**src/rtl/csr_pkg.sv**
```systemverilog
// Shared constants and types for the machine-mode CSR unit:
// addresses, CSR op encoding, trap FSM states, cause codes, status bit positions.
package csr_pkg;

  localparam logic [11:0] CSR_MSTATUS   = 12'h300;
  localparam logic [11:0] CSR_MIE       = 12'h304;
  localparam logic [11:0] CSR_MTVEC     = 12'h305;
  localparam logic [11:0] CSR_MSCRATCH  = 12'h340;
  localparam logic [11:0] CSR_MEPC      = 12'h341;
  localparam logic [11:0] CSR_MCAUSE    = 12'h342;
  localparam logic [11:0] CSR_MIP       = 12'h344;
  localparam logic [11:0] CSR_MCYCLE    = 12'hB00;
  localparam logic [11:0] CSR_MINSTRET  = 12'hB02;
  localparam logic [11:0] CSR_MCYCLEH   = 12'hB80;
  localparam logic [11:0] CSR_MINSTRETH = 12'hB82;

  typedef enum logic [1:0] {
    CSR_NONE = 2'b00,
    CSR_RW   = 2'b01,
    CSR_RS   = 2'b10,
    CSR_RC   = 2'b11
  } csr_op_e;

  typedef enum logic [1:0] {
    ST_RUN  = 2'b00,
    ST_TRAP = 2'b01,
    ST_MRET = 2'b10
  } csr_state_e;

  localparam int unsigned CAUSE_W   = 5;
  localparam logic [CAUSE_W-1:0] CAUSE_MSI = 5'd3;
  localparam logic [CAUSE_W-1:0] CAUSE_MTI = 5'd7;
  localparam logic [CAUSE_W-1:0] CAUSE_MEI = 5'd11;

  // Bit positions shared by mie/mip (same as the cause numbers)
  localparam int unsigned IRQ_MSI_BIT = 3;
  localparam int unsigned IRQ_MTI_BIT = 7;
  localparam int unsigned IRQ_MEI_BIT = 11;

  localparam int unsigned MSTATUS_MIE_BIT  = 3;
  localparam int unsigned MSTATUS_MPIE_BIT = 7;
  localparam int unsigned MSTATUS_MPP_LO   = 11;
  localparam int unsigned MSTATUS_MPP_HI   = 12;

endpackage

```
**src/rtl/csr_counter.sv**
```systemverilog
// Wrapping performance counter of CNT_W bits, exposed as two XLEN halves.
// A write to either half replaces the increment of the whole counter that cycle.
module csr_counter #(
  parameter int unsigned CNT_W = 64,
  parameter int unsigned XLEN  = 32
) (
  input  logic            i_clk,
  input  logic            i_rst_n,
  input  logic            i_inc,
  input  logic            i_wr_lo,
  input  logic            i_wr_hi,
  input  logic [XLEN-1:0] i_wdata,
  output logic [XLEN-1:0] o_lo,
  output logic [XLEN-1:0] o_hi
);

  localparam int unsigned EXT_W = 2 * XLEN;

  logic [CNT_W-1:0] r_cnt;
  logic [EXT_W-1:0] w_ext;
  logic [EXT_W-1:0] w_wr;

  assign w_ext = EXT_W'(r_cnt);

  // Merge the written half with the untouched half
  always_comb begin
    w_wr = w_ext;
    if (i_wr_lo) w_wr[XLEN-1:0]     = i_wdata;
    if (i_wr_hi) w_wr[EXT_W-1:XLEN] = i_wdata;
  end

  always_ff @(posedge i_clk or negedge i_rst_n) begin
    if (!i_rst_n) begin
      r_cnt <= '0;
    end else if (i_wr_lo || i_wr_hi) begin
      r_cnt <= CNT_W'(w_wr);
    end else if (i_inc) begin
      r_cnt <= r_cnt + CNT_W'(1);
    end
  end

  assign o_lo = w_ext[XLEN-1:0];
  assign o_hi = w_ext[EXT_W-1:XLEN];

endmodule

```
**src/rtl/csr_unit.sv**
```systemverilog
// Machine-mode CSR file for the execute stage: CSR read/modify/write, interrupt
// synchronisation and priority, and the trap-entry/MRET redirect sequencer.
module csr_unit
  import csr_pkg::*;
#(
  parameter int unsigned     XLEN        = 32,
  parameter int unsigned     ADDRW       = 12,
  parameter int unsigned     CNT_W       = 64,
  parameter logic [XLEN-1:0] MTVEC_RST   = '0,
  parameter bit              VECTORED_EN = 1'b1
) (
  input  logic             clk_i,
  input  logic             rst_ni,
  input  logic [ADDRW-1:0] csr_addr_i,
  input  logic [1:0]       csr_op_i,
  input  logic [XLEN-1:0]  csr_wdata_i,
  output logic [XLEN-1:0]  csr_rdata_o,
  output logic             csr_illegal_o,
  input  logic [XLEN-1:0]  pc_i,
  input  logic             pc_valid_i,
  input  logic             instr_ret_i,
  input  logic             mret_i,
  input  logic             irq_ext_i,
  input  logic             irq_tmr_i,
  input  logic             irq_sw_i,
  output logic             redirect_o,
  output logic [XLEN-1:0]  redirect_pc_o
);

  localparam bit              HAS_HI    = (CNT_W > XLEN);
  localparam logic [XLEN-1:0] MIE_MASK  = XLEN'(12'h888);
  localparam logic [XLEN-1:0] ALIGN4    = ~XLEN'(3);
  localparam logic [XLEN-1:0] MTVEC_INI = VECTORED_EN ? MTVEC_RST : (MTVEC_RST & ALIGN4);

  csr_op_e          w_op;
  csr_state_e       r_state, w_state_nxt;

  logic [XLEN-1:0]  r_mtvec, r_mscratch, r_mepc, r_mcause, r_mie;
  logic             r_st_mie, r_st_mpie;
  logic [2:0]       r_irq_meta, r_irq_sync;   // {ext, tmr, sw}
  logic             r_redirect, w_redirect_nxt;
  logic [XLEN-1:0]  r_redirect_pc, w_redirect_pc_nxt;

  logic [XLEN-1:0]  w_mstatus, w_mip, w_irq_act;
  logic             w_irq_pend;
  logic [CAUSE_W-1:0] w_cause;
  logic [XLEN-1:0]  w_trap_pc;

  logic [XLEN-1:0]  w_old, w_new;
  logic             w_hit, w_is_mip, w_wr_req, w_illegal, w_we;
  logic             w_trap_take, w_mret_take;
  logic [XLEN-1:0]  w_mcycle_lo, w_mcycle_hi, w_minstret_lo, w_minstret_hi;

  assign w_op = csr_op_e'(csr_op_i);

  // Two-flop synchronisers for the asynchronous interrupt lines
  always_ff @(posedge clk_i or negedge rst_ni) begin
    if (!rst_ni) begin
      r_irq_meta <= '0;
      r_irq_sync <= '0;
    end else begin
      r_irq_meta <= {irq_ext_i, irq_tmr_i, irq_sw_i};
      r_irq_sync <= r_irq_meta;
    end
  end

  always_comb begin
    w_mip              = '0;
    w_mip[IRQ_MEI_BIT] = r_irq_sync[2];
    w_mip[IRQ_MTI_BIT] = r_irq_sync[1];
    w_mip[IRQ_MSI_BIT] = r_irq_sync[0];
    w_mstatus                                 = '0;
    w_mstatus[MSTATUS_MPP_HI:MSTATUS_MPP_LO]  = 2'b11;
    w_mstatus[MSTATUS_MPIE_BIT]               = r_st_mpie;
    w_mstatus[MSTATUS_MIE_BIT]                = r_st_mie;
  end

  // Pending interrupt selection: ext > sw > tmr
  always_comb begin
    w_irq_act  = w_mip & r_mie;
    w_irq_pend = r_st_mie & (|w_irq_act);
    if (w_irq_act[IRQ_MEI_BIT])      w_cause = CAUSE_MEI;
    else if (w_irq_act[IRQ_MSI_BIT]) w_cause = CAUSE_MSI;
    else                             w_cause = CAUSE_MTI;
    w_trap_pc = r_mtvec & ALIGN4;
    if (VECTORED_EN && (r_mtvec[1:0] == 2'b01)) begin
      w_trap_pc = (r_mtvec & ALIGN4) + XLEN'({w_cause, 2'b00});
    end
  end

  // CSR read mux and address decode
  always_comb begin
    w_old    = '0;
    w_hit    = 1'b1;
    w_is_mip = 1'b0;
    case (csr_addr_i)
      ADDRW'(CSR_MSTATUS):   w_old = w_mstatus;
      ADDRW'(CSR_MIE):       w_old = r_mie;
      ADDRW'(CSR_MTVEC):     w_old = r_mtvec;
      ADDRW'(CSR_MSCRATCH):  w_old = r_mscratch;
      ADDRW'(CSR_MEPC):      w_old = r_mepc;
      ADDRW'(CSR_MCAUSE):    w_old = r_mcause;
      ADDRW'(CSR_MIP): begin
        w_old    = w_mip;
        w_is_mip = 1'b1;
      end
      ADDRW'(CSR_MCYCLE):    w_old = w_mcycle_lo;
      ADDRW'(CSR_MINSTRET):  w_old = w_minstret_lo;
      ADDRW'(CSR_MCYCLEH): begin
        w_old = w_mcycle_hi;
        w_hit = HAS_HI;
      end
      ADDRW'(CSR_MINSTRETH): begin
        w_old = w_minstret_hi;
        w_hit = HAS_HI;
      end
      default:               w_hit = 1'b0;
    endcase
  end

  // RS/RC with a zero mask is a pure read and never writes
  always_comb begin
    w_new    = w_old;
    w_wr_req = 1'b0;
    case (w_op)
      CSR_RW: begin
        w_new    = csr_wdata_i;
        w_wr_req = 1'b1;
      end
      CSR_RS: begin
        w_new    = w_old | csr_wdata_i;
        w_wr_req = |csr_wdata_i;
      end
      CSR_RC: begin
        w_new    = w_old & ~csr_wdata_i;
        w_wr_req = |csr_wdata_i;
      end
      default: ;
    endcase
    w_illegal = (w_op != CSR_NONE) && (!w_hit || (w_is_mip && w_wr_req));
    // Writes from instructions being flushed by a trap or redirect are dropped
    w_we      = w_wr_req && !w_illegal && (r_state == ST_RUN) && !w_trap_take;
  end

  assign csr_rdata_o   = ((w_op == CSR_NONE) || w_illegal) ? '0 : w_old;
  assign csr_illegal_o = w_illegal;

  // Trap/MRET sequencer: next state and redirect
  always_comb begin
    w_state_nxt       = r_state;
    w_redirect_nxt    = 1'b0;
    w_redirect_pc_nxt = r_redirect_pc;
    w_trap_take       = 1'b0;
    w_mret_take       = 1'b0;
    case (r_state)
      ST_RUN: begin
        if (w_irq_pend && pc_valid_i) begin
          w_state_nxt       = ST_TRAP;
          w_trap_take       = 1'b1;
          w_redirect_nxt    = 1'b1;
          w_redirect_pc_nxt = w_trap_pc;
        end else if (mret_i && !w_irq_pend) begin
          w_state_nxt       = ST_MRET;
          w_mret_take       = 1'b1;
          w_redirect_nxt    = 1'b1;
          w_redirect_pc_nxt = r_mepc;
        end
      end
      ST_TRAP: w_state_nxt = ST_RUN;
      ST_MRET: w_state_nxt = ST_RUN;
      default: w_state_nxt = ST_RUN;
    endcase
  end

  always_ff @(posedge clk_i or negedge rst_ni) begin
    if (!rst_ni) begin
      r_state       <= ST_RUN;
      r_redirect    <= 1'b0;
      r_redirect_pc <= '0;
    end else begin
      r_state       <= w_state_nxt;
      r_redirect    <= w_redirect_nxt;
      r_redirect_pc <= w_redirect_pc_nxt;
    end
  end

  assign redirect_o    = r_redirect;
  assign redirect_pc_o = r_redirect_pc;

  // Architectural CSR state
  always_ff @(posedge clk_i or negedge rst_ni) begin
    if (!rst_ni) begin
      r_st_mie   <= 1'b0;
      r_st_mpie  <= 1'b0;
      r_mie      <= '0;
      r_mtvec    <= MTVEC_INI;
      r_mscratch <= '0;
      r_mepc     <= '0;
      r_mcause   <= '0;
    end else begin
      if (w_trap_take) begin
        r_st_mpie <= r_st_mie;
        r_st_mie  <= 1'b0;
        r_mepc    <= pc_i & ALIGN4;
        r_mcause  <= {1'b1, (XLEN-1)'(w_cause)};
      end else if (w_mret_take) begin
        r_st_mie  <= r_st_mpie;
        r_st_mpie <= 1'b1;
      end else if (w_we) begin
        case (csr_addr_i)
          ADDRW'(CSR_MSTATUS): begin
            r_st_mie  <= w_new[MSTATUS_MIE_BIT];
            r_st_mpie <= w_new[MSTATUS_MPIE_BIT];
          end
          ADDRW'(CSR_MIE):      r_mie      <= w_new & MIE_MASK;
          ADDRW'(CSR_MTVEC):    r_mtvec    <= VECTORED_EN ? w_new : (w_new & ALIGN4);
          ADDRW'(CSR_MSCRATCH): r_mscratch <= w_new;
          ADDRW'(CSR_MEPC):     r_mepc     <= w_new & ALIGN4;
          ADDRW'(CSR_MCAUSE):   r_mcause   <= w_new;
          default: ;
        endcase
      end
    end
  end

  csr_counter #(
    .CNT_W (CNT_W),
    .XLEN  (XLEN)
  ) u_mcycle (
    .i_clk   (clk_i),
    .i_rst_n (rst_ni),
    .i_inc   (1'b1),
    .i_wr_lo (w_we && (csr_addr_i == ADDRW'(CSR_MCYCLE))),
    .i_wr_hi (w_we && (csr_addr_i == ADDRW'(CSR_MCYCLEH))),
    .i_wdata (w_new),
    .o_lo    (w_mcycle_lo),
    .o_hi    (w_mcycle_hi)
  );

  csr_counter #(
    .CNT_W (CNT_W),
    .XLEN  (XLEN)
  ) u_minstret (
    .i_clk   (clk_i),
    .i_rst_n (rst_ni),
    .i_inc   (instr_ret_i && (r_state == ST_RUN)),
    .i_wr_lo (w_we && (csr_addr_i == ADDRW'(CSR_MINSTRET))),
    .i_wr_hi (w_we && (csr_addr_i == ADDRW'(CSR_MINSTRETH))),
    .i_wdata (w_new),
    .o_lo    (w_minstret_lo),
    .o_hi    (w_minstret_hi)
  );

endmodule
```
**config.mk**
```make
export PLATFORM = asap7
export DESIGN_NAME = csr_unit
export DESIGN_NICKNAME = d
export VERILOG_FILES = /design/src/rtl/csr_pkg.sv /design/src/rtl/csr_counter.sv /design/src/rtl/csr_unit.sv
export SDC_FILE = /design/constraint.sdc
export NUM_CORES = 1
export LEC_CHECK = 0
export ABC_AREA = 0
export BUFFER_PORTS_ARGS = -buffer_cell BUFx2_ASAP7_75t_R
export CAP_MARGIN = 20
export CORE_UTILIZATION = 60
export CORNER = WC
export CTS_CLUSTER_DIAMETER = 40
export DETAILED_ROUTE_END_ITERATION = 7
export PLACE_DENSITY = 0.92
export SLEW_MARGIN = 20
export SYNTH_ARGS = -nofsm -noshare
export SYNTH_HDL_FRONTEND = slang
export SYNTH_SLANG_ARGS = --single-unit
```
**constraint.sdc**
```tcl
# times in ps, capacitances in fF
create_clock -name clk_i -period 1398 [get_ports clk_i]
set_input_delay 69.9 -clock clk_i [delete_from_list [all_inputs] [get_ports clk_i]]
set_output_delay 69.9 -clock clk_i [all_outputs]
set_load 3 [all_outputs]
```
==> out/metrics.json, run 1 <==
{
  "synth-compound-area-share_pct": 29.3,
  "worstPathRequired_ps": 1494,
  "synth.top_cells.by_area": "DFFASRHQNx1_ASAP7_75t_R 34%, OR3x1_ASAP7_75t_R 6.0%, OA21x2_ASAP7_75t_R 5.9%, AO21x1_ASAP7_75t_R 5.7%, BUFx2_ASAP7_75t_R 5.4%",
  "timing.max_cap.violations": 0,
  "post_cts.resized_instances": 0,
  "setup.worst_path.end_class": "flop",
  "core-area_um2": 542,
  "placement.cell_area_um2": 343,
  "crit_path_top_delay_cell": "OR5x1_ASAP7_75t_R",
  "cp_slowest_stage_delay_ps": 160,
  "synth_comb_area_leader": "compound AO/OA/AOI/OAI gates",
  "post-cts-setup-buffer-count": 0,
  "post_synth_xor_area_fraction_pct": 1.42,
  "dr_wl_m4_um": 2320,
  "powerDensity_mw_per_mm2": 1760,
  "switching_portion_of_total_power_pct": 37.0,
  "critPathTopFamily": "buffers and inverters",
  "io_buffer_count": 147,
  "largest_net_degree_at_the_start_of_global_routing": 81,
  "yosysMostFrequentCell": "DFFASRHQNx1_ASAP7_75t_R",
  "die_area_um2": 645,
  "stdcell_area_um2": 353,
  "crit_path_cell_trace": "OA222x2, NOR3x1, BUFx2, NAND2x1, INVx3, NOR2x1, INVx2, OR5x1, BUFx6f, OA21x2",
  "route.antenna.remaining_nets": 0,
  "power_dissipated_by_switching_net_loads_uw": 229,
  "number_of_gates_on_the_worst_path_with_buffers_counted": 10,
  "detail_route.iter0.violations": 1358,
  "ys_seq_area_share_pct": 34.4,
  "hold_viol": 0,
  "rsz0062_at_grt": "no",
  "detailedPlacementHpwl_um": 8110,
  "post-place-cells": 2937,
  "aggregate_global_route_resource_usage_pct": 19.6,
  "topRoutingLayerUsed": "M7",
  "critical_path.max_fanout": 43,
  "critPathBufInv": 4,
  "floorplan.rows": 86,
  "worst_r2r_endpoint": "r_mscratch[26]",
  "skew_ps": 13.9,
  "power.share.clock_pct": 24.7,
  "final_critical_delay_including_setup_and_external_delays_ps": 1031,
  "yosys.area.top_type_share_pct": 34.4,
  "globalRoute.totalOverflow": 0,
  "status": "complete, no violations",
  "postSynth.asyncResetShare_pct": 100,
  "synthDominantAreaCellType": "DFFASRHQNx1_ASAP7_75t_R",
  "netlist_top_cells_count": "298 x DFFASRHQNx1_ASAP7_75t_R, 245 x BUFx2_ASAP7_75t_R, 225 x OR3x1_ASAP7_75t_R, 214 x AO21x1_ASAP7_75t_R, 189 x OA21x2_ASAP7_75t_R",
  "max_slew_margin_pct": 19.6,
  "critPathKind": "flop to flop",
  "nFillCells": 2531,
  "post_drt_wl_per_cell_um": 3.67,
  "critical_path_arrival_ps": 1127,
  "worst_skew_pair.late_latency_ps": 134,
  "synthAdderAreaFrac_pct": 0.102,
  "hold_path_class": "primary input to flop",
  "cts_buffer_depth": 3,
  "most_frequently_used_flop_master_after_synthesis": "DFFASRHQNx1_ASAP7_75t_R",
  "synth_cell_types": 41,
  "maxClockFrequency_mhz": 970,
  "n_antenna_cell": 0,
  "reg2reg_setup_slack_ps": 367,
  "transition_time_at_the_pin_with_the_least_slew_margin_ps": 257,
  "worstSetupStartpointType": "flop",
  "root_buffer": "BUFx8_ASAP7_75t_R",
  "clk_pin_slew_worst_paths_ps": 23,
  "wire_length_of_the_first_global_routing_pass_um": 15600,
  "rr_startpoint": "r_irq_sync[2]",
  "dieHeight_um": 25.4,
  "gp_congestion": 0.736,
  "synth-simple-area-share_pct": 27.1,
  "clock_sinks": 298,
  "post_drt_via_cell_ratio": 10.1,
  "worst_setup_path_end": "r_mscratch[26]",
  "die-width_um": 25.4,
  "synth_area_um2": 328,
  "io_pins": 152,
  "hold_depth": 3,
  "comb_power_share_pct": 31.6,
  "r2r.worst_path.cells": 10,
  "dr_total_vias": 30200,
  "final-max-slew-violation-count": 0,
  "postSynthAreaPerCell_um2": 0.130,
  "static_leakage_uw": 4.06,
  "multiInputGateArea_um2": 190,
  "place_worst_setup_slack_ps": 402,
  "drt-pass1-iter-count": 7,
  "hold_path_startpoint": "pc_i[25]",
  "ys_seq_elements": 298,
  "power_uw": 621,
  "tritoncts_clock_tree": "done",
  "cp_startpoint": "r_irq_sync[2]",
  "cts.htree.levels": 1,
  "start_util_pct": 60.6,
  "layout.area.seq_um2": 113,
  "synth.yosys.warnings": 1,
  "flow.area_growth_from_synthesis_pct": 7.40,
  "via_count_of_the_first_global_routing_pass": 26000,
  "m3_length_um": 4990,
  "seq_power_share_pct": 43.7,
  "worst_slack_ps": 367,
  "fin_nets": 2897,
  "wirelength_m2_um": 2410,
  "number_of_buffers_added_by_the_clock_tree_synthesis_step": 19,
  "layout_cell_share_with_drive_strength_beyond_1_pct": 28.5,
  "p_int_uw": 387,
  "postCtsHoldBufs": 18,
  "portion_of_the_clock_cycle_consumed_by_the_worst_path_in_the_final_layout_pct": 73.7,
  "setup_viol": 0,
  "setup-tns-final_ps": 0,
  "worst_ir_drop_vdd_uv": 998,
  "final-instance-count-excl-fill": 2993,
  "drc": 0,
  "post_synth_inst_count": 2526,
  "totalWireLength_um": 11000
}
cell type report:
type | count | share of cell area (%)
Clock inverter | 7 | 0.170
Sequential cell | 298 | 32.0
Tie cell | 300 | 3.72
Inverter | 145 | 1.81
Multi-Input combinational cell | 1827 | 53.9
Timing Repair Buffer | 219 | 5.00
Tap cell | 172 | 1.42
Clock buffer | 25 | 1.88
worst register-to-register path, stage delays in order, from the launching register on:
cell and delay, ps:
DFFASRHQNx1_ASAP7_75t_R 136, OA222x2_ASAP7_75t_R 78, NOR3x1_ASAP7_75t_R 22, BUFx2_ASAP7_75t_R 104, NAND2x1_ASAP7_75t_R 59, INVx3_ASAP7_75t_R 76, NOR2x1_ASAP7_75t_R 56, INVx2_ASAP7_75t_R 116
OR5x1_ASAP7_75t_R 165, BUFx6f_ASAP7_75t_R 89, OA21x2_ASAP7_75t_R 96
flip-flops by register name, indices dropped and copies added, names as in the netlist:
signal / cells
r_irq_sync: 3
r_mepc: 30
r_mcause: 32
u_mcycle.r_cnt: 64
u_minstret.r_cnt: 64
r_mie: 3
r_st_mpie: 1
r_st_mie: 1
redirect_pc_o: 30
r_mtvec: 32
r_mscratch: 32
redirect_o: 1
r_state: 2
r_irq_meta: 3
cells in the final DEF (no fill, tap or decap), drive strengths merged, types with 3 or more instances in the layout:
master / count
TIEHI: 298
XOR2: 12
AO21: 214
OR2: 107
AOI211: 12
AO31: 4
OAI21: 61
NAND2: 155
OA22: 14
OR3: 225
OR4: 144
INV: 152
AOI21: 80
AO221: 24
AO22: 23
OA21: 189
OR5: 53
AND5: 26
NOR2: 96
NOR3: 9
DFFASRHQN: 298
AND4: 34
AO32: 20
OA33: 55
AOI22: 39
AND2: 55
OA31: 3
OA211: 82
BUF: 244
OA222: 10
XNOR2: 17
AND3: 47
OAI22: 11
how the worst min path moves through the flow:
stage	endpoint	slack (ps)
after floorplan	r_irq_meta[0]	42
after global placement	r_irq_sync[0]	69
after detailed placement	r_irq_sync[0]	70
after CTS	r_mepc[25]	2
after global routing	r_mepc[19]	0.3
final	r_mepc[25]	3
logic make-up (layout without fill, tap and decap cells):
kind of cell             after synthesis  in the layout
XOR/XNOR                              29             29
AO/OA/AOI/OAI                        844            844
other                                  2            300
AND/OR/NAND/NOR                      952            952
buffers and inverters                399            396
flip-flops                           298            298
adder cells (fa/ha/maj)                2              2
layer usage:
layer  GRT usage (%)  vias up
M7              2.20        -
M6             0.593       28
M5              10.9       73
M4              7.32      824
M3              37.6     4426
M2              39.8    15200
M1                 -     9650
stage by stage:
step                hold WS [ps]  util, %
detailed placement          69.8     63.3
floorplan                   41.7        -
global placement            68.9     63.2
CTS                         2.17     64.8
finish                      2.70     65.1
global route               0.271     65.1
power by group through the flow:
| stage | Clock (uW) | Sequential, uW | Combinational (uW) |
|---|---|---|---|
| after floorplan | 0 | 258 | 157 |
| after global placement | 0 | 272 | 185 |
| after detailed placement | 0 | 272 | 189 |
| after CTS | 151 | 269 | 190 |
| after global routing | 157 | 272 | 201 |
| final | 154 | 271 | 196 |
(Power assumes the default switching activity.)
==> inputs of run 2 (changes only) <==
==> constraint.sdc (replaced) <==
# times in ps, capacitances in fF
create_clock -name clk_i -period 1000 [get_ports clk_i]
set_input_delay 50 -clock clk_i [delete_from_list [all_inputs] [get_ports clk_i]]
set_output_delay 50 -clock clk_i [all_outputs]
set_load 3 [all_outputs]
==> run 2 against run 1 <==
  * Final cell count rose by 1.8%
  * Non-clock buffer count rose by 53
  * Global-route usage rose by 0.22 points
  * Cell area rose by 1.5%
  * Clock-buffer cell count rose by 2
==> out/metrics.json, run 2 (synthesis results as in run 1) <==
{
  "detail_route.iter0.violations": 1496,
  "number_of_buffers_added_by_the_clock_tree_synthesis_step": 19,
  "clock_sinks": 298,
  "stdcell_area_um2": 358,
  "start_util_pct": 60.6,
  "post-cts-setup-buffer-count": 0,
  "hold_viol": 0,
  "die_area_um2": 645,
  "drt-pass1-iter-count": 5,
  "r2r.worst_path.cells": 11,
  "crit_path_frequent_cell": "BUFx2_ASAP7_75t_R",
  "maxClockFrequency_mhz": 1180,
  "critical_path.max_fanout": 24,
  "crit_path_cell_trace": "BUFx2, INVx1, OR4x1, AO21x1, AND3x1, AO21x1, OR2x2, BUFx2, NOR2x1, BUFx2",
  "globalRoute.totalOverflow": 0,
  "io_buffer_count": 147,
  "post_drt_wl_per_cell_um": 3.65,
  "placement.cell_area_um2": 344,
  "detailedPlacementHpwl_um": 8160,
  "n_antenna_cell": 0,
  "via_count_of_the_first_global_routing_pass": 26200,
  "final-max-slew-violation-count": 0,
  "route.antenna.remaining_nets": 0,
  "cts.htree.levels": 1,
  "dieHeight_um": 25.4,
  "clk_pin_slew_worst_paths_ps": 25,
  "gp_congestion": 0.747,
  "skew_ps": 13.2,
  "largest_net_degree_at_the_start_of_global_routing": 76,
  "finish.utilization_pct": 66.1,
  "cts_buffer_depth": 3,
  "post_drt_via_cell_ratio": 10.0,
  "reg2reg_setup_slack_ps": 186,
  "setup_viol": 0,
  "status": "complete, no violations",
  "m3_length_um": 5050,
  "fin_nets": 2950,
  "transition_time_at_the_pin_with_the_least_slew_margin_ps": 253,
  "dr_wl_m4_um": 2380,
  "max_slew_margin_pct": 20.8,
  "layout_common_cells": "298 x DFFASRHQNx1_ASAP7_75t_R, 298 x TIEHIx1_ASAP7_75t_R, 237 x BUFx2_ASAP7_75t_R",
  "worst_skew_pair.late_latency_ps": 135,
  "drc": 0,
  "rsz0062_at_grt": "no",
  "worstPathRequired_ps": 950,
  "rr_startpoint": "r_irq_sync[2]",
  "setup-tns-final_ps": 0,
  "critPathBufInv": 4,
  "worst_r2r_endpoint": "redirect_pc_o[29]",
  "critPathKind": "primary input to output port",
  "io_pins": 152,
  "portion_of_the_clock_cycle_consumed_by_the_worst_path_in_the_final_layout_pct": 84.9,
  "worstSetupStartpointType": "primary input",
  "postCtsHoldBufs": 51,
  "critPathTopFamily": "buffers and inverters",
  "power_uw": 878,
  "worst_ir_drop_vdd_uv": 1510,
  "setup.worst_path.end_class": "output port",
  "powerDensity_mw_per_mm2": 2450,
  "wirelength_m2_um": 2460,
  "flow.area_growth_from_synthesis_pct": 9.02,
  "critical_path_arrival_ps": 799,
  "cp_slowest_stage_delay_ps": 130,
  "static_leakage_uw": 4.17,
  "floorplan.rows": 86,
  "top_regs": "u_mcycle.r_cnt: 64 flops, u_minstret.r_cnt: 64 flops",
  "dr_total_vias": 30500,
  "crit_path_top_delay_cell": "INVx1_ASAP7_75t_R",
  "totalWireLength_um": 11100,
  "die-width_um": 25.4,
  "root_buffer": "BUFx8_ASAP7_75t_R",
  "final_critical_delay_including_setup_and_external_delays_ps": 849,
  "tritoncts_clock_tree": "done",
  "wire_length_of_the_first_global_routing_pass_um": 15700,
  "hold_path_class": "primary input to asynchronous set/reset pin",
  "aggregate_global_route_resource_usage_pct": 19.9,
  "layout_cell_share_with_drive_strength_beyond_1_pct": 29.9,
  "core-area_um2": 542,
  "timing.max_cap.violations": 0
}
[run 2: changes by cell type in the layout (fill, tap and decap cells not counted), sizes merged]
cell     delta
INV         -3
BUF        +55
CKINVDC     +1
[run 2: area by class of cell]
class	instances	area [um2]
Multi-Input combinational cell	1827	190
Fill cell	2458	184
Sequential cell	298	113
Timing Repair Buffer	272	22.5
Tie cell	300	13.1
Clock buffer	27	6.94
Inverter	145	6.39
Tap cell	172	5.02
Clock inverter	5	0.787
[run 2: report_power, final]
group,total [uW],switching [uW],internal [uW]
clock,221,105,116
sequential,378,63.0,315
combinational,278,156,119
[run 2: how the worst max path moves through the flow]
stage | from | endpoint | slack [ps] | cells after the start
6_report | csr_addr_i[1] | csr_rdata_o[27] | 151 | 10
3_3_place_gp | csr_addr_i[1] | u_minstret.r_cnt[43] | 185 | 9
4_1_cts | r_irq_sync[2] | redirect_pc_o[29] | 195 | 11
3_5_place_dp | csr_addr_i[1] | u_minstret.r_cnt[43] | 179 | 9
2_1_floorplan | r_irq_sync[2] | redirect_pc_o[29] | 265 | 11
5_1_grt | csr_addr_i[1] | csr_rdata_o[27] | 159 | 10
[run 2: tightest hold or removal path, delay by kind of cell]
| kind | cells | cell delay [ps] |
|---|---|---|
| buffers and inverters | 4 | 124 |
[run 2: layer usage]
layer	vias up	part of all wire [%]	track usage, %
M1	9756	-	-
M2	15300	22	40.4
M3	4456	45	37.9
M4	855	21	7.84
M5	64	9.8	11.5
M6	33	0.38	0.175
M7	-	0.85	1.29
[run 2: through the flow]
stage	std cells	setup WS, ps	hold slack [ps]
6_report	3046	151	2.28
5_1_grt	3046	159	0.660
4_1_cts	3035	195	0.139
3_5_place_dp	2952	179	57.2
3_3_place_gp	2950	185	56.9
2_1_floorplan	2824	265	21.8
==> inputs of run 3 (changes only) <==
==> constraint.sdc (replaced) <==
# times in ps, capacitances in fF
create_clock -name clk_i -period 890 [get_ports clk_i]
set_input_delay 44.5 -clock clk_i [delete_from_list [all_inputs] [get_ports clk_i]]
set_output_delay 44.5 -clock clk_i [all_outputs]
set_load 3 [all_outputs]
==> run 3 against run 2 <==
  * Utilization is 0.20 points higher
  * Routed wire length is 1.6% higher
  * Critical path depth is 1 higher
  * Cell area is 0.31% higher
==> out/metrics.json, run 3 (synthesis results as in run 1) <==
{
  "status": "complete, no violations",
  "rsz0062_at_grt": "no",
  "setup_viol": 0,
  "skew_ps": 13.9,
  "worst_skew_pair.late_latency_ps": 135,
  "worstPathRequired_ps": 993,
  "die-width_um": 25.4,
  "worst_ir_drop_vdd_uv": 1790,
  "timing.max_cap.violations": 0,
  "final_critical_delay_including_setup_and_external_delays_ps": 815,
  "final-instance-count-excl-fill": 3080,
  "fin_nets": 2983,
  "wirelength_m2_um": 2390,
  "globalRoute.totalOverflow": 0,
  "post_drt_wl_per_cell_um": 3.67,
  "dieHeight_um": 25.4,
  "cts.htree.levels": 1,
  "root_buffer": "BUFx8_ASAP7_75t_R",
  "final-max-slew-violation-count": 0,
  "setup-tns-final_ps": 0,
  "setup.worst_path.end_class": "flop",
  "layout.area.seq_um2": 113,
  "power.share.clock_pct": 24.9,
  "cts_buffer_depth": 3,
  "power_dissipated_by_switching_net_loads_uw": 367,
  "p_int_uw": 616,
  "multiInputGateArea_um2": 190,
  "dr_wl_m4_um": 2490,
  "critical_path_arrival_ps": 917,
  "worstSetupStartpointType": "flop",
  "layout_cell_share_with_drive_strength_beyond_1_pct": 30.7,
  "io_pins": 152,
  "drc": 0,
  "clock_sinks": 298,
  "hold_path_class": "primary input to flop",
  "n_antenna_cell": 0,
  "flow.area_growth_from_synthesis_pct": 9.36,
  "switching_portion_of_total_power_pct": 37.1,
  "comb_power_share_pct": 32.3,
  "number_of_buffers_added_by_the_clock_tree_synthesis_step": 18,
  "dr_total_vias": 31000,
  "seq_power_share_pct": 42.9,
  "max_slew_margin_pct": 22.8,
  "core-area_um2": 542,
  "powerDensity_mw_per_mm2": 2750,
  "wire_length_of_the_first_global_routing_pass_um": 16000,
  "largest_net_degree_at_the_start_of_global_routing": 82,
  "drt-pass1-iter-count": 7,
  "start_util_pct": 60.6,
  "hold_viol": 0,
  "route.antenna.remaining_nets": 0,
  "layout_common_cells": "298 x DFFASRHQNx1_ASAP7_75t_R, 298 x TIEHIx1_ASAP7_75t_R, 275 x BUFx2_ASAP7_75t_R",
  "clk_pin_slew_worst_paths_ps": 26,
  "m3_length_um": 5060,
  "via_count_of_the_first_global_routing_pass": 26600,
  "power_uw": 987,
  "aggregate_global_route_resource_usage_pct": 20.2,
  "post-place-cells": 2993,
  "totalWireLength_um": 11300,
  "floorplan.rows": 86,
  "gp_congestion": 0.753,
  "transition_time_at_the_pin_with_the_least_slew_margin_ps": 247,
  "die_area_um2": 645,
  "top_regs": "u_mcycle.r_cnt: 64 flops, u_minstret.r_cnt: 64 flops",
  "portion_of_the_clock_cycle_consumed_by_the_worst_path_in_the_final_layout_pct": 91.5,
  "static_leakage_uw": 4.18,
  "detail_route.iter0.violations": 1491,
  "critical_path.max_fanout": 7,
  "maxClockFrequency_mhz": 1230,
  "post_drt_via_cell_ratio": 10.1,
  "tritoncts_clock_tree": "done",
  "critPathKind": "flop to flop",
  "nFillCells": 2486,
  "detailedPlacementHpwl_um": 8340,
  "io_buffer_count": 147
}
-- run 3: layout make-up --
cell class                 count  area share [%]
clock inverter                 5           0.114
sequential                   298            31.5
inverter                     145            1.78
tie                          300            3.66
timing repair buffer         306            6.69
tap                          172            1.40
multi-input combinational   1827            53.0
clock buffer                  27            1.91
-- run 3: final timing paths --
kind                               start           endpoint  slack, ps  cells past startpoint
max                            r_mie[11]  redirect_pc_o[29]         75                     11
max in group asynchronous         rst_ni         redirect_o        757                      7
min                             pc_i[22]         r_mepc[22]        0.4                      4
min in group asynchronous         rst_ni  redirect_pc_o[24]         14                      5
min reg2reg                r_irq_meta[2]      r_irq_sync[2]         68                      1
max reg2reg                    r_mie[11]  redirect_pc_o[29]         75                     11
-- run 3: timing repair --
item,in CTS,in global routing
endpoints found under the setup margin,0,0
hold buffers,51,2
setup buffers,0,0
hold endpoints to repair,116,5
-- run 3: worst max-delay path, cell delays in order, from the launching register on --
cell and delay, ps:
DFFASRHQNx1_ASAP7_75t_R 127, OAI22x1_ASAP7_75t_R 43, INVx1_ASAP7_75t_R 40, FAx1_ASAP7_75t_R 45
OA31x2_ASAP7_75t_R 55, OR5x1_ASAP7_75t_R 106, OR5x1_ASAP7_75t_R 101, OR4x1_ASAP7_75t_R 84
OR4x1_ASAP7_75t_R 67, XOR2x2_ASAP7_75t_R 53, AO21x1_ASAP7_75t_R 28, OA21x2_ASAP7_75t_R 32
-- run 3: routing by layer --
metal  track usage (%)  up-vias  share of wire (%)
M1                   -     9823                  -
M2                41.1    15200                 21
M3                38.2     4906                 45
M4                7.63      975                 22
M5                12.6       84                 11
M6               0.330       14               0.66
M7               0.868        -               0.53
-- run 3: power groups by stage --
stage / clock network (uW) / registers (uW) / logic, uW
finish: 246 / 423 / 319
global route: 248 / 424 / 327
CTS: 239 / 420 / 309
detailed placement: 0 / 425 / 305
global placement: 0 / 424 / 298
floorplan: 0 / 405 / 245
-- run 3: stage by stage --
stage	setup WS, ps	hold WS, ps	cell area, um2	utilization [%]
after floorplan	155	16.3	341	-
after global placement	107	51.7	347	64.0
after detailed placement	91.4	51.5	347	64.1
after CTS	99.5	0.335	358	66.1
after global routing	70.2	0.851	359	66.3
final	75.5	0.362	359	66.3
